==> config.mk <==
export PLATFORM = asap7
export DESIGN_NAME = vga_capture_800x600
export DESIGN_NICKNAME = d
export VERILOG_FILES = /design/src/rtl/vga_timing_pkg.sv /design/src/rtl/vga_edge_sync.sv /design/src/rtl/vga_capture_800x600.sv
export SDC_FILE = /design/constraint.sdc
export NUM_CORES = 1
export LEC_CHECK = 0
export ABC_AREA = 1
export BUFFER_PORTS_ARGS = -buffer_cell BUFx4_ASAP7_75t_R
export CAP_MARGIN = 40
export CELL_PAD_IN_SITES_DETAIL_PLACEMENT = 0
export CELL_PAD_IN_SITES_GLOBAL_PLACEMENT = 1
export CORE_MARGIN = 1
export CORE_UTILIZATION = 45
export CORNER = WC
export DETAILED_ROUTE_END_ITERATION = 6
export PLACE_DENSITY = 0.76
export REMOVE_ABC_BUFFERS = 1
export SETUP_SLACK_MARGIN = 5.0
export SYNTH_ARGS = -nofsm -noshare
export SYNTH_HDL_FRONTEND = slang
export SYNTH_HIERARCHICAL = 1
export SYNTH_MINIMUM_KEEP_SIZE = 0
export SYNTH_SLANG_ARGS = --single-unit
==> constraint.sdc <==
# times in ps, capacitances in fF
create_clock -name i_clk -period 880 [get_ports i_clk]
set_input_delay 0 -clock i_clk [delete_from_list [all_inputs] [get_ports i_clk]]
set_output_delay 0 -clock i_clk [all_outputs]
set_load 5 [all_outputs]
==> src/rtl/vga_timing_pkg.sv <==
// Shared 800x600@60 timing constants and capture FSM state codes,
// used by the capture block and by the pattern generator.
package vga_timing_pkg;

  localparam int H_ACTIVE_800 = 800;
  localparam int H_FP_800     = 40;
  localparam int H_SYNC_800   = 128;
  localparam int H_BP_800     = 88;
  localparam int V_ACTIVE_600 = 600;
  localparam int V_FP_600     = 1;
  localparam int V_SYNC_600   = 4;
  localparam int V_BP_600     = 23;

  typedef logic [1:0] vga_state_t;

  localparam vga_state_t ST_SEARCH = 2'd0;
  localparam vga_state_t ST_HLOCK  = 2'd1;
  localparam vga_state_t ST_LOCKED = 2'd2;

  function automatic int axis_total(input int active, input int fp, input int sync, input int bp);
    return active + fp + sync + bp;
  endfunction

endpackage

==> src/rtl/vga_edge_sync.sv <==
// Two-flop synchronizer with rising-edge detect. The edge reference only
// advances when i_en is high, so a signal can be compared at sparse sample points.
module vga_edge_sync (
  input  logic i_clk,
  input  logic i_rst_n,
  input  logic i_d,
  input  logic i_en,
  output logic o_rise
);

  logic meta_q;
  logic sync_q;
  logic prev_q;
  logic prev_d;

  always_comb begin
    prev_d = i_en ? sync_q : prev_q;
  end

  always_ff @(posedge i_clk or negedge i_rst_n) begin
    if (!i_rst_n) begin
      meta_q <= 1'b0;
      sync_q <= 1'b0;
      prev_q <= 1'b0;
    end else begin
      meta_q <= i_d;
      sync_q <= meta_q;
      prev_q <= prev_d;
    end
  end

  assign o_rise = sync_q & ~prev_q;

endmodule

==> src/rtl/vga_capture_800x600.sv <==
// VGA capture: locks to incoming sync timing and emits one downscaled
// pixel per SCALE x SCALE block.
//   state     | meaning
//   SEARCH    | counting consecutive correct line periods
//   HLOCK     | line timing good, waiting for the first vsync-rise line
//   LOCKED    | frame timing verified, pixels are captured
import vga_timing_pkg::*;

module vga_capture_800x600 #(
  parameter int H_ACTIVE     = H_ACTIVE_800,
  parameter int H_FP         = H_FP_800,
  parameter int H_SYNC       = H_SYNC_800,
  parameter int H_BP         = H_BP_800,
  parameter int V_ACTIVE     = V_ACTIVE_600,
  parameter int V_FP         = V_FP_600,
  parameter int V_SYNC       = V_SYNC_600,
  parameter int V_BP         = V_BP_600,
  parameter int SCALE        = 4,
  parameter int SAMPLE_PHASE = 2,
  parameter int LOCK_LINES   = 4
) (
  input  logic       i_clk,
  input  logic       i_rst_n,
  input  logic [1:0] i_red,
  input  logic [1:0] i_green,
  input  logic [1:0] i_blue,
  input  logic       i_hsync,
  input  logic       i_vsync,
  output logic [5:0] o_pixel,
  output logic [7:0] o_x,
  output logic [7:0] o_y,
  output logic       o_pix_valid,
  output logic       o_frame_start,
  output logic       o_locked,
  output logic       o_err
);

  localparam int H_TOTAL = axis_total(H_ACTIVE, H_FP, H_SYNC, H_BP);
  localparam int V_TOTAL = axis_total(V_ACTIVE, V_FP, V_SYNC, V_BP);
  localparam int H_OFF   = H_SYNC + H_BP;
  localparam int V_OFF   = V_SYNC + V_BP;
  localparam int SH      = $clog2(SCALE);
  localparam logic [10:0] H_MASK    = 11'(SCALE - 1);
  localparam logic [9:0]  V_MASK    = 10'(SCALE - 1);
  localparam logic [10:0] H_PH      = 11'(SAMPLE_PHASE);
  localparam logic [9:0]  V_PH      = 10'(SAMPLE_PHASE);
  localparam logic [7:0]  LOCK_INIT = 8'(LOCK_LINES);

  logic        hs_rise, vs_rise, v_line;
  logic [5:0]  rgb_s1_q, rgb_s2_q;
  logic [10:0] hcnt_q, hcnt_d, ax;
  logic [9:0]  vcnt_q, vcnt_d, ay;
  logic [7:0]  lines_left_q, lines_left_d;
  vga_state_t  state_q, state_d;
  logic        h_ok, v_ok, h_sat, mismatch, h_in, v_in, strobe;
  logic [5:0]  pixel_q, pixel_d;
  logic [7:0]  x_q, x_d, y_q, y_d;
  logic        valid_q, fs_q, fs_d, err_q;

  vga_edge_sync u_hsync (
    .i_clk   (i_clk),
    .i_rst_n (i_rst_n),
    .i_d     (i_hsync),
    .i_en    (1'b1),
    .o_rise  (hs_rise)
  );

  // vsync is only compared between successive hsync rises
  vga_edge_sync u_vsync (
    .i_clk   (i_clk),
    .i_rst_n (i_rst_n),
    .i_d     (i_vsync),
    .i_en    (hs_rise),
    .o_rise  (vs_rise)
  );

  always_comb begin
    v_line = hs_rise & vs_rise;
    hcnt_d = hs_rise ? 11'd0 : ((hcnt_q == 11'h7FF) ? hcnt_q : hcnt_q + 11'd1);
    vcnt_d = v_line ? 10'd0 : (hs_rise ? vcnt_q + 10'd1 : vcnt_q);
    h_ok   = (12'(hcnt_q) + 12'd1) == 12'(H_TOTAL);
    v_ok   = (11'(vcnt_q) + 11'd1) == 11'(V_TOTAL);
    h_sat  = !hs_rise && (hcnt_q == 11'h7FE);

    mismatch = (state_q != ST_SEARCH) &&
               ((hs_rise && !h_ok) || h_sat || ((state_q == ST_LOCKED) && v_line && !v_ok));

    state_d      = state_q;
    lines_left_d = lines_left_q;
    if (mismatch) begin
      state_d      = ST_SEARCH;
      lines_left_d = LOCK_INIT;
    end else begin
      case (state_q)
        ST_SEARCH: begin
          if (hs_rise) begin
            if (!h_ok) begin
              lines_left_d = LOCK_INIT;
            end else if (lines_left_q <= 8'd1) begin
              state_d      = ST_HLOCK;
              lines_left_d = LOCK_INIT;
            end else begin
              lines_left_d = lines_left_q - 8'd1;
            end
          end
        end
        ST_HLOCK:  if (v_line) state_d = ST_LOCKED;
        ST_LOCKED: state_d = ST_LOCKED;
        default:   state_d = ST_SEARCH;
      endcase
    end

    fs_d = v_line && !mismatch && (state_q != ST_SEARCH);

    ax     = hcnt_d - 11'(H_OFF);
    ay     = vcnt_d - 10'(V_OFF);
    h_in   = (hcnt_d >= 11'(H_OFF)) && (hcnt_d < 11'(H_OFF + H_ACTIVE));
    v_in   = (vcnt_d >= 10'(V_OFF)) && (vcnt_d < 10'(V_OFF + V_ACTIVE));
    strobe = (state_q == ST_LOCKED) && !mismatch && h_in && v_in &&
             ((ax & H_MASK) == H_PH) && ((ay & V_MASK) == V_PH);

    pixel_d = strobe ? rgb_s2_q : pixel_q;
    x_d     = strobe ? 8'(ax >> SH) : x_q;
    y_d     = strobe ? 8'(ay >> SH) : y_q;
  end

  always_ff @(posedge i_clk or negedge i_rst_n) begin
    if (!i_rst_n) begin
      rgb_s1_q     <= '0;
      rgb_s2_q     <= '0;
      hcnt_q       <= '0;
      vcnt_q       <= '0;
      lines_left_q <= LOCK_INIT;
      state_q      <= ST_SEARCH;
      pixel_q      <= '0;
      x_q          <= '0;
      y_q          <= '0;
      valid_q      <= 1'b0;
      fs_q         <= 1'b0;
      err_q        <= 1'b0;
    end else begin
      rgb_s1_q     <= {i_red, i_green, i_blue};
      rgb_s2_q     <= rgb_s1_q;
      hcnt_q       <= hcnt_d;
      vcnt_q       <= vcnt_d;
      lines_left_q <= lines_left_d;
      state_q      <= state_d;
      pixel_q      <= pixel_d;
      x_q          <= x_d;
      y_q          <= y_d;
      valid_q      <= strobe;
      fs_q         <= fs_d;
      err_q        <= mismatch;
    end
  end

  assign o_pixel       = pixel_q;
  assign o_x           = x_q;
  assign o_y           = y_q;
  assign o_pix_valid   = valid_q;
  assign o_frame_start = fs_q;
  assign o_locked      = (state_q == ST_LOCKED);
  assign o_err         = err_q;

endmodule

== After elaboration in Yosys (flattened, before gate mapping) ==
Cells that the tools add are included.
Operators by class
  $add $sub $neg: 7
  magnitude comparators: 5
  equality and inequality tests: 12
  muxes and demuxes: 15
  bitwise gates (word level): 5
  reductions and logical operators: 26
Operators by type and width (number)
  two-way mux 8 bit: 5
  equality test 11 bit, second input constant: 2
  two-way mux 11 bit: 2
  two-way mux 10 bit: 2
  logical AND 1 bit: 14
  adder 11 x 1 -> 12 bit, second input constant: 1
  equality test 12 x 11 -> 1 bit, second input constant: 1
  inequality test 3 bit, second input constant: 4
  adder 10 x 1 -> 11 bit, second input constant: 1
  adder 11 x 1 -> 11 bit, second input constant: 1
  equality test 11 x 10 -> 1 bit, second input constant: 1
  >= comparator 11 x 8 -> 1 bit, second input constant: 1
  < comparator 11 x 10 -> 1 bit, second input constant: 1
  adder 10 x 1 -> 10 bit, second input constant: 1
  >= comparator 10 x 5 -> 1 bit, second input constant: 1
  < comparator 10 bit, second input constant: 1
  two-way mux 2 bit: 5
  subtractor 10 x 5 -> 10 bit, second input constant: 1
  subtractor 10 x 8 -> 10 bit, second input constant: 1
  less-or-equal comparator 8 x 1 -> 1 bit, second input constant: 1
  subtractor 8 x 1 -> 8 bit, second input constant: 1
  equality test 2 bit, second input constant: 3
  one-hot mux 2 bit (3 select lines): 1
  nonzero test 2 bit: 3
  8 further kinds: 15
Storage, ports and cells
  flip-flop bits (word level): 74
  bits of input ports: 10
  output and inout port bits: 26
  logic and storage cells: 88

== Depth between registers and ports, before layout ==
Gate-level depths: netlist (run 1).
  word-level depth: 13
  gate-level depth with buffers: 16
  depth with buffers taken out: 14

== Cells and area by module ==
Netlist (run 1), hierarchy kept.
Modules (own cells, without submodules)
  vga_capture_800x600: times used 1, cells an instance 449, area each 68.016 µm², sequential area each 25.777 µm²
  vga_edge_sync: times used 2, cells an instance 12, area each 1.866 µm², sequential area each 1.137 µm²

== Least setup slack after synthesis (run 1) ==
No wires, ideal clock.
  path kind: register to register
  from: reg u_hsync.prev_q
  to: reg pixel_q[0] (netlist: o_pixel[0])
  setup time: 36.7 ps
  data arrival time: 590.7 ps
  data required time: 843.3 ps
  setup slack: 252.6 ps
  cell stages (with the launch flop): 16
  path buffers: 2
  clock period less this slack: 627.4 ps
  path through: DFFASRHQNx1 -> INVx2 -> NOR2x1 -> INVx1 -> BUFx3 -> OAI21x1 -> NAND3x1 -> OAI21x1 -> AND2x2 -> AOI21x1 -> NAND2x1 -> OR2x2 -> NOR2x2 -> BUFx6f -> OAI21x1 -> NAND2x2
On the way
  cells in the longest elaborated chain, start to end: 13
  elaborated cells on any way between the ends: 30
  those cells by class: add/sub (2); order compare (4); eq/ne (2); mux (3); bitwise (3); reduce/logical (16)
RTL lines
  start, declared: RTL line vga_edge_sync.sv:13  | logic prev_q;
  start signal, assigned: RTL line vga_edge_sync.sv:28  | prev_q <= prev_d;
  NOT 1 bit *: RTL line vga_edge_sync.sv:32  | assign o_rise = sync_q & ~prev_q;
  AND 1 bit *: RTL line vga_edge_sync.sv:32
  via hs_rise: RTL line vga_capture_800x600.sv:49  | logic hs_rise, vs_rise, v_line;
  branches (longest 10 deep; another with subtractor 10 x 5 -> 10 bit)
  logical AND 1 bit *: RTL line vga_capture_800x600.sv:120  | ((ax & H_MASK) == H_PH) && ((ay & V_MASK) == V_PH);
  end signal, assigned: RTL line vga_capture_800x600.sv:148  | pixel_q <= pixel_d;
  end, declared: RTL line vga_capture_800x600.sv:56  | logic [5:0] pixel_q, pixel_d;
Mark *: on every way through the listed nets, which the timed path passes.
A chain may end at the register's enable or synchronous reset.

== Worst setup path in the final report (run 1) ==
  from: reg u_hsync.prev_q
  to: reg y_q[2] (netlist: o_y[2])
On the way
  cells in the longest elaborated chain, start to end: 13
  elaborated cells on any way between the ends: 30
  those cells by class: add/sub (2); order compare (4); eq/ne (2); mux (3); bitwise (3); reduce/logical (16)
RTL lines
  NOT 1 bit *: RTL line vga_edge_sync.sv:32
  AND 1 bit *: RTL line vga_edge_sync.sv:32
  via hs_rise: RTL line vga_capture_800x600.sv:49
  branches (longest 11 deep; another with subtractor 10 x 5 -> 10 bit)
  end signal, assigned: RTL line vga_capture_800x600.sv:150  | y_q <= y_d;
  end, declared: RTL line vga_capture_800x600.sv:57  | logic [7:0] x_q, x_d, y_q, y_d;
Marks and branches as above.

==> results of run 1 <==
[flip-flops by register name, summed over array words and instances (netlist names), 2 cells and up]
name          flops
lines_left_q      8
o_y               8
state_q           2
o_pixel           6
hcnt_q           11
rgb_s1_q          6
rgb_s2_q          6
o_x               8
vcnt_q           10
[power by group through the flow]
stage / Clock, uW / Combinational (uW) / Sequential [uW]
2_1_floorplan: 0 / 34.6 / 63.6
3_3_place_gp: 0 / 40.2 / 64.1
3_5_place_dp: 0 / 40.4 / 64.2
4_1_cts: 53.2 / 42.7 / 62.5
5_1_grt: 55.9 / 44.8 / 62.9
6_report: 52.2 / 42.5 / 62.5
[cells in the final DEF (no fill, tap or decap), drive strengths merged, types with 7 or more instances in the layout]
cell       Yosys  layout
AOI21         22      22
NAND2         69      69
XOR2          12      12
BUF           14      86
OAI21         53      53
AND3          14      14
NOR3           7       7
NOR2          53      53
NAND3         26      26
INV           86      91
TIEHI          3      76
DFFASRHQN     74      74
AND2          17      17
[per-layer routing]
metal	part of all wire [%]	vias up	track usage, %
M3	52	131	14.7
M4	5.5	33	1.95
M7	0	-	0
M1	-	1657	-
M2	40	2363	15.4
M6	0	0	0
M5	2.9	0	2.39
[per-stage QoR]
step / TNS [ps] / cell area (um^2) / instances
3_5_place_dp: 0 / 79.4 / 665
5_1_grt: 0 / 84.2 / 717
4_1_cts: 0 / 84.2 / 717
3_3_place_gp: 0 / 79.4 / 665
6_report: 0 / 84.2 / 717
2_1_floorplan: -3143 / 72.6 / 532
[final cells by class]
cell class,count,area [um^2]
repair buffers,77,6.82
multi-input cells,296,37.3
fillers,810,72.1
flip-flops and latches,74,28.1
clock buffers,9,0.919
clock inverters,7,1.17
well taps,92,2.68
inverters,86,3.91
tie cells,76,3.32
[critical path, stage by stage, from the launching register on]
cell,delay [ps]
DFFASRHQNx1,99
INVx2,26
NOR2x1,21
BUFx2,88
NAND2x1,91
OAI21x1,42
OAI21x1,30
NOR2x1,29
NOR2x1,22
NAND2x1,19
AOI21x1,54
NOR3x2,100
BUFx6f,79
NAND3x2,34
NAND2x2,16
[cells by family after synthesis]
kind of cell	Yosys count	synth area share [%]
other	3	0.183
XOR/XNOR	17	3.80
AO/OA/AOI/OAI	83	13.3
AND/OR/NAND/NOR	196	34.9
buffers and inverters	100	8.76
flip-flops	74	39.1
[path summary, 6_finish.rpt]
check | start | end | slack (ps) | cells past startpoint
min in group i_clk | i_blue[1] | rgb_s1_q[1]$_DFF_PN0_ | 15 | 5
setup reg to reg | u_hsync/prev_q$_DFFE_PN0P_ | o_y[2]$_DFFE_PN0P_ | 115 | 14
setup / recovery | u_hsync/prev_q$_DFFE_PN0P_ | o_y[2]$_DFFE_PN0P_ | 115 | 14
hold reg to reg | u_hsync/meta_q$_DFF_PN0_ | u_hsync/sync_q$_DFF_PN0_ | 67 | 1
hold / removal | i_rst_n | lines_left_q[6]$_DFFE_PN0P_ | 14 | 5
max in group asynchronous | i_rst_n | rgb_s1_q[5]$_DFF_PN0_ | 785 | 5
==> results.md, run 1 <==
* 1st-iter DRT viols at 84
* DP Wirelength at just over 800 um
* Routed wl M4 at 62 um
* Nets@finish at 630
* Post-route clock period utilization at 86.9%
* Final setup viols at 0
* Io pins at 36
* GRT Total Usage at under 10%
* VDD IR max at between 800 and 900 uV
* Most common cell in the synthesized netlist: INVx1
* Fin crit period at 765 ps
* Initial Util at between 40% and 50%
* Largest net degree at the start of global routing at 46
* Die width at about 15 um
* Antenna viol nets, final at 0
* Die Footprint at 214 um^2
* Final core occ at 53.9%
* Synthesis-stage register bit count at 74
* Vias in the first global route at 4140
* Worst Skew at roughly 7 ps
* Congestion Overflow GR at 0
* Leakage at 0.875 uW
* TritonRoute pass-1 iters at 3
* Netlist cell types at 30
* CP Data Arrival Time at around 860 ps
* Buffers on Ports at 35
* Max cap viols at 0
* Yosys top cell by area: DFFASRHQNx1
* Slew @ Worst Pin at 222 ps
* Crit Path Class: flop to flop
* Commonest cells post-synth: INVx1, DFFASRHQNx1, OAI21x1
* Post-Syn Area per Cell at approximately 0.15 um^2
* Worst Setup Start Kind: flop
* Final Wtd Congestion at 0.541
* Internal Power at 91.4 uW
* Per-cell routed wire length at 1.58 um
* Unrepaired setup endpoints after global routing: no
* TritonCTS clock tree: done
* CP max FO at 21
* M3 wire len at 588 um
* DRT Wirelength at ~1100 um
* Row cnt at 46
* Count of pins over their slew limit at 0
* Cell area after synthesis at 71.7 um^2
* Hold Buf Count CTS at 36
* Setup crit end kind: flop
* Switching Share at 41.3%
* HP Class: input pin to asynchronous set/reset pin
* Clock Power Share at between 30% and 40%
* CTS Root Cell: BUFx4
* Top-area cell type share of the netlist area at between 30% and 40%
* Combinational share of power at 27.0%
* Peak Freq at 1.31 GHz
* Critical Path RT at 971 ps
* Clk slew on worst S/H paths at slightly above 40 ps
* CTS Buf Count at 9
* WL M2 at 450 um
* Power Total at 157 uW
* P per Cell Area at 1870 nW/um^2
* Final worst setup slack at around 110 ps
* Top_reg_cell synth: DFFASRHQNx1
* Die H at roughly 15 um
* Sw power at 64.9 uW
* First-pass GRT wire length at between 1500 and 2000 um
* Count of final hold-check violations at 0
* Drt drc at 0
* Post-Syn Instances at 473
* Most area-consuming cells after synthesis: DFFASRHQNx1, OAI21x1, NAND3x2
* Status: finished clean
* Worst-Skew Late Latency at 95 ps
* Warnings, synthesis at 34
* Layout area overhead at 17.3%
* Vias at roughly 4200
* Pre-CTS setup slack at 114 ps
* Fraction of registers with async set/reset at 100%
* Share of cells above drive strength 1 at around a third
* Slew margin rel. at 30.5%
* H-tree lvl count at 3
* Clock buffer depth at 2
* Area of the core at ~160 um^2
* CTS Sinks at between 70 and 80
* Number of antenna cells inserted at 0
* Sequential area share after synthesis at 39.1%
* Post-CTS Setup Repair Bufs at 0
* Post-DR vias/cell at 5.84
* Hold slack at 14.4 ps
* Seq pwr share at a little under 40%
Power figures use the tool's default switching activity.
==> run 2: changes to the inputs <==
Clock period 880 ps to 780 ps, I/O delays scaled along.
==> results.md, run 2 (synthesized netlist as in run 1, its figures left out) <==
* Max FFs per register at 11 (unchanged)
* DRT Wirelength at 1120 um (-1.5%)
* CP max FO at 22 (+4.8%)
* Setup crit end kind: flop
* Status: finished clean
* Io pins at 36 (unchanged)
* Per-cell routed wire length at 1.56 um (-1.6%)
* CTS Sinks at 74 (unchanged)
* TritonRoute pass-1 iters at 3 (unchanged)
* Post-route cell area at 84.6 um^2 (+0.49%)
* Critical Path RT at 845 ps (-126 ps)
* Final worst setup slack at 66.7 ps (-48.2 ps)
* Area of the multi-input gates at 37.3 um^2 (unchanged)
* Layout Cells excl Fill at 718 (+0.14%)
* Final Wtd Congestion at 0.519 (-4.1%)
* Share of cells above drive strength 1 at 33.7% (+0.11 points)
* Crit-path slowest cell: DFFASRHQNx1
* M3 wire len at 601 um (+2.2%)
* Biggest regs: hcnt_q: 11 flops, vcnt_q: 10 flops
* Clk slew on worst S/H paths at 41 ps (about the same)
* Sequential Area at 28.1 um^2 (unchanged)
* Largest stage delay, worst path at 99 ps (about the same)
* Row cnt at 46 (unchanged)
* Antenna viol nets, final at 0 (unchanged)
* Count of pins over their slew limit at 0 (unchanged)
* Slew margin rel. at 42.4% (+12 points)
* Peak Freq at 1.40 GHz (+7.3%)
* Die H at 14.6 um (unchanged)
* Area of the core at 156 um^2 (unchanged)
* CP bufs+invs at 3 (unchanged)
* Unrepaired setup endpoints after global routing: no
* TritonCTS clock tree: done
* Worst-Skew Late Latency at 95 ps (about the same)
* CP Data Arrival Time at 778 ps (-78 ps)
* Final core occ at 54.1% (+0.26 points)
* Buffers on Ports at 35 (unchanged)
* Pre-CTS setup slack at 69.9 ps (-44.2 ps)
* Worst Setup Start Kind: flop
* WL M2 at 437 um (-2.9%)
* Cell total after placement at 666 (+0.15%)
* Clock buffer depth at 2 (unchanged)
* Vias at 4184 (unchanged)
* Leakage at 0.881 uW (+0.72%)
* Routed wl M4 at 48 um (-23%)
* Post-route clock period utilization at 91.4% (+4.5 points)
* Largest net degree at the start of global routing at 50 (+8.7%)
* Count of final hold-check violations at 0 (unchanged)
* Kind of cell adding the most delay to the critical path: simple AND/OR/NAND/NOR gates
* Fin crit period at 713 ps (-51.8 ps)
* Highest metal used: M5
* Initial Util at 45.9% (unchanged)
* P per Cell Area at 2090 nW/um^2 (+12%)
* GRT Total Usage at 7.04% (-0.010 points)
* CP Cell Sequence: INVx2 -> NOR2x1 -> BUFx3 -> NAND2x1 -> OAI21x1 -> OAI21x1 -> NOR2x1 -> NOR2x1 -> NAND2x1 -> AOI21x1 -> INVx2 -> NAND2x2 -> OAI21x1 -> NAND2x2
* Die width at 14.6 um (unchanged)
* Most frequent cells in the layout: INVx1, TIEHIx1, DFFASRHQNx1
* CTS Buf Count at 9 (unchanged)
* Nets@finish at 631 (+0.16%)
* Crit Path Class: flop to flop
* Max cap viols at 0 (unchanged)
* Drt drc at 0 (unchanged)
* Fillcell total at 865 (+6.8%)
* Total placed instance area at 79.5 um^2 (+0.22%)
* VDD IR max at 1120 uV (+39%)
* Power Total at 177 uW (+13%)
* DP Wirelength at 820 um (+1.1%)
* Post-DR vias/cell at 5.83 (-0.14%)
* Vias in the first global route at 4201 (+1.5%)
* CTS Root Cell: BUFx4
* H-tree lvl count at 3 (unchanged)
* Congestion Overflow GR at 0 (unchanged)
* 1st-iter DRT viols at 40 (-52%)
* HP Class: input pin to asynchronous set/reset pin
* Die Footprint at 214 um^2 (unchanged)
* Slew @ Worst Pin at 184 ps (-38.1 ps)
* Worst Skew at 6.83 ps (+0.0301 ps)
* Top reg by flops: hcnt_q
* First-pass GRT wire length at 1930 um (about the same)
* Layout area overhead at 17.9%
* Final setup viols at 0 (unchanged)
* Number of antenna cells inserted at 0 (unchanged)
## run 2: cell count changes in the layout (fill, tap and decap cells not counted), sizes merged
cell	delta
CKINVDC	+1
INV	-1
BUF	+1
## run 2: report_power, final
part | internal (uW) | switching, uW | total, uW
logic | 18.4 | 29.2 | 48.3
registers | 63.6 | 6.75 | 70.5
clock network | 21.3 | 36.9 | 58.2
total | 103 | 72.9 | 177
## run 2: tightest hold or removal path: stages
cell and delay, ps:
BUFx2 19, BUFx2 22, BUFx2 23, BUFx4 34, BUFx8 56
## run 2: metal layers
layer	vias to the layer above	track usage [%]
M2	2372	15.3
M7	-	0
M3	118	15.0
M6	0	0
M4	34	1.73
M1	1660	-
M5	0	2.29
## run 2: path summary, 6_finish.rpt
path                                             from                     endpoint  slack (ps)  cells after the start
setup / recovery           u_hsync/prev_q$_DFFE_PN0P_           o_x[0]$_DFFE_PN0P_          67                     14
hold / removal                                i_rst_n  lines_left_q[6]$_DFFE_PN0P_           9                      5
setup reg to reg           u_hsync/prev_q$_DFFE_PN0P_           o_x[0]$_DFFE_PN0P_          67                     14
hold reg to reg              u_vsync/meta_q$_DFF_PN0_     u_vsync/sync_q$_DFF_PN0_          65                      1
max in group asynchronous                     i_rst_n  lines_left_q[2]$_DFFE_PN1P_         656                      5
min in group i_clk                         i_green[1]        rgb_s1_q[3]$_DFF_PN0_          14                      5
## run 2: final cells by class
type / count / area share [%]
clock inverter: 7 / 1.62
clock buffer: 9 / 1.09
tie: 76 / 3.93
tap: 92 / 3.17
timing repair buffer: 78 / 8.31
inverter: 86 / 4.62
multi-input combinational: 296 / 44.1
sequential: 74 / 33.2
## run 2: what timing repair did
item	4_1_cts	5_1_grt
setup buffers	0	0
hold buffers	36	0
hold endpoints to repair	57	0
## run 2: through the flow
stage / hold slack [ps] / setup TNS [ps]
detailed placement: 18.6 / 0
CTS: 9.24 / 0
floorplan: -42.8 / -5354
global placement: 18.5 / 0
finish: 9.38 / 0
global route: 4.55 / 0
==> run 3: changes to the inputs <==
Settings changed: SKIP_LAST_GASP from default to 1.
Clock period 780 ps to 845 ps, I/O delays scaled along.
==> results.md, run 3 (synthesized netlist as in run 1, its figures left out) <==
* Vias at 4152 (-0.76%)
* CP max FO at 22 (unchanged)
* CP Data Arrival Time at 779 ps (about the same)
* Area of the multi-input gates at 37.3 um^2 (unchanged)
* Row cnt at 46 (unchanged)
* Clk slew on worst S/H paths at 41 ps (about the same)
* HP Class: input pin to asynchronous set/reset pin
* Top reg by flops: hcnt_q
* Slew @ Worst Pin at 200 ps (+16.2 ps)
* Worst Skew at 6.37 ps (-0.459 ps)
* Area of the core at 156 um^2 (unchanged)
* Io pins at 36 (unchanged)
* Hold slack at -4.51 ps (-13.9 ps)
* Slew margin rel. at 37.4% (-5.1 points)
* TritonCTS clock tree: done
* Setup crit end kind: flop
* Total placed instance area at 79.5 um^2 (about the same)
* Leakage at 0.879 uW (-0.29%)
* Final Wtd Congestion at 0.518 (-0.15%)
* Sequential Area at 28.1 um^2 (unchanged)
* Largest net degree at the start of global routing at 46 (-8.0%)
* Clock buffer depth at 2 (unchanged)
* Per-cell routed wire length at 1.53 um (-1.7%)
* Final core occ at 53.9% (-0.18 points)
* Drt drc at 0 (unchanged)
* Violated checks: hold timing
* Fillcell total at 842 (-2.7%)
* H-tree lvl count at 3 (unchanged)
* Critical Path RT at 912 ps (+67 ps)
* Crit Path Class: flop to flop
* Count of final hold-check violations at 4 (+4)
* 1st-iter DRT viols at 50 (+25%)
* Fin crit period at 712 ps (-1.18 ps)
* Most frequent cells in the layout: INVx1, TIEHIx1, DFFASRHQNx1
* Post-route clock period utilization at 84.3% (-7.2 points)
* Die H at 14.6 um (unchanged)
* Die Footprint at 214 um^2 (unchanged)
* CTS Buf Count at 9 (unchanged)
* CTS Root Cell: BUFx4
* Unrepaired setup endpoints after global routing: no
* Count of pins over their slew limit at 0 (unchanged)
* Status: finished with violations
* Vias in the first global route at 4172 (-0.69%)
* Die width at 14.6 um (unchanged)
* FF-to-FF path depth at 14 (unchanged)
* Number of antenna cells inserted at 0 (unchanged)
* Initial Util at 45.9% (unchanged)
* Final setup viols at 0 (unchanged)
* Layout area overhead at 17.5%
* CTS Sinks at 74 (unchanged)
* Congestion Overflow GR at 0 (unchanged)
* TritonRoute pass-1 iters at 3 (unchanged)
* Hold Buf Count CTS at 36 (unchanged)
* Share of cells above drive strength 1 at 33.7% (unchanged)
* First-pass GRT wire length at 1910 um (-1.2%)
* Worst Setup Start Kind: flop
* Peak Freq at 1.40 GHz (+0.17%)
* Max cap viols at 0 (unchanged)
* Max FFs per register at 11 (unchanged)
* Antenna viol nets, final at 0 (unchanged)
* Nets@finish at 631 (unchanged)
* GRT Total Usage at 6.92% (-0.12 points)
* Buffers on Ports at 35 (unchanged)
* Biggest regs: hcnt_q: 11 flops, vcnt_q: 10 flops
* Post-CTS Setup Repair Bufs at 0 (unchanged)
* Post-DR vias/cell at 5.78 (-0.76%)
* VDD IR max at 767 uV (-31%)
* DP Wirelength at 819 um (-0.21%)
* Post-route cell area at 84.3 um^2 (-0.33%)
* P per Cell Area at 1940 nW/um^2 (-7.5%)
* Worst-Skew Late Latency at 95 ps (about the same)
* DRT Wirelength at 1100 um (-1.7%)
[run 3: cell types whose count changed in the layout (fill, tap and decap cells not counted), sizes merged]
| cell | previous run | this run |
|---|---|---|
| INV | 90 | 91 |
| CKINVDC | 3 | 2 |
[run 3: metrics by stage]
stage | total power (uW) | hold slack (ps) | worst slack, ps | setup TNS, ps | std cells
after global placement | 109 | 18.5 | 138 | 0 | 666
final | 163 | -4.51 | 133 | 0 | 718
after CTS | 165 | 4.76 | 127 | 0 | 718
after floorplan | 102 | -42.8 | -187 | -3913 | 532
after global routing | 170 | 3.98 | 92.2 | 0 | 718
after detailed placement | 109 | 18.6 | 131 | 0 | 666
[run 3: per-layer routing]
layer | wire, um | up-vias | global-route usage (%) | share of wire, %
M4 | 59 | 29 | 1.99 | 5.4
M7 | 0 | - | 0 | 0
M1 | - | 1661 | - | -
M2 | 444 | 2339 | 15.4 | 40
M3 | 566 | 123 | 14.3 | 52
M6 | 0 | 0 | 0 | 0
M5 | 28 | 0 | 2.04 | 2.5
[run 3: critical path, cell delays in order (launching register included)]
cell and delay, ps:
DFFASRHQNx1 99, INVx2 26, NOR2x1 21, BUFx3 69, NAND2x1 76, OAI21x1 41, OAI21x1 31, NOR2x1 29
NOR2x1 22, NAND2x1 17, AOI21x1 51, INVx2 27, NAND2x2 92, OAI21x1 45, NAND2x2 27
[run 3: final timing paths]
check | from | end | slack [ps]
worst min-delay path | i_rst_n | lines_left_q[6]$_DFFE_PN0P_ | -5
max in group asynchronous | i_rst_n | rgb_s1_q[4]$_DFF_PN0_ | 753
worst max-delay path | u_hsync/prev_q$_DFFE_PN0P_ | o_x[0]$_DFFE_PN0P_ | 133
worst max register to register | u_hsync/prev_q$_DFFE_PN0P_ | o_x[0]$_DFFE_PN0P_ | 133
worst min register to register | rgb_s1_q[2]$_DFF_PN0_ | rgb_s2_q[2]$_DFF_PN0_ | 61
min in group i_clk | i_hsync | u_hsync/meta_q$_DFF_PN0_ | 15
[run 3: cell type report]
cell class / instances / share of cell area, %
Clock inverter: 7 / 1.38
Inverter: 86 / 4.64
Tie cell: 76 / 3.94
Timing Repair Buffer: 78 / 8.25
Sequential cell: 74 / 33.3
Tap cell: 92 / 3.18
Clock buffer: 9 / 1.09
Multi-Input combinational cell: 296 / 44.2
[run 3: where the power goes]
group | total [uW] | internal (uW) | switching (uW)
clock network | 54.1 | 19.6 | 34.4
logic | 44.1 | 16.9 | 26.5
registers | 65.1 | 58.7 | 6.23
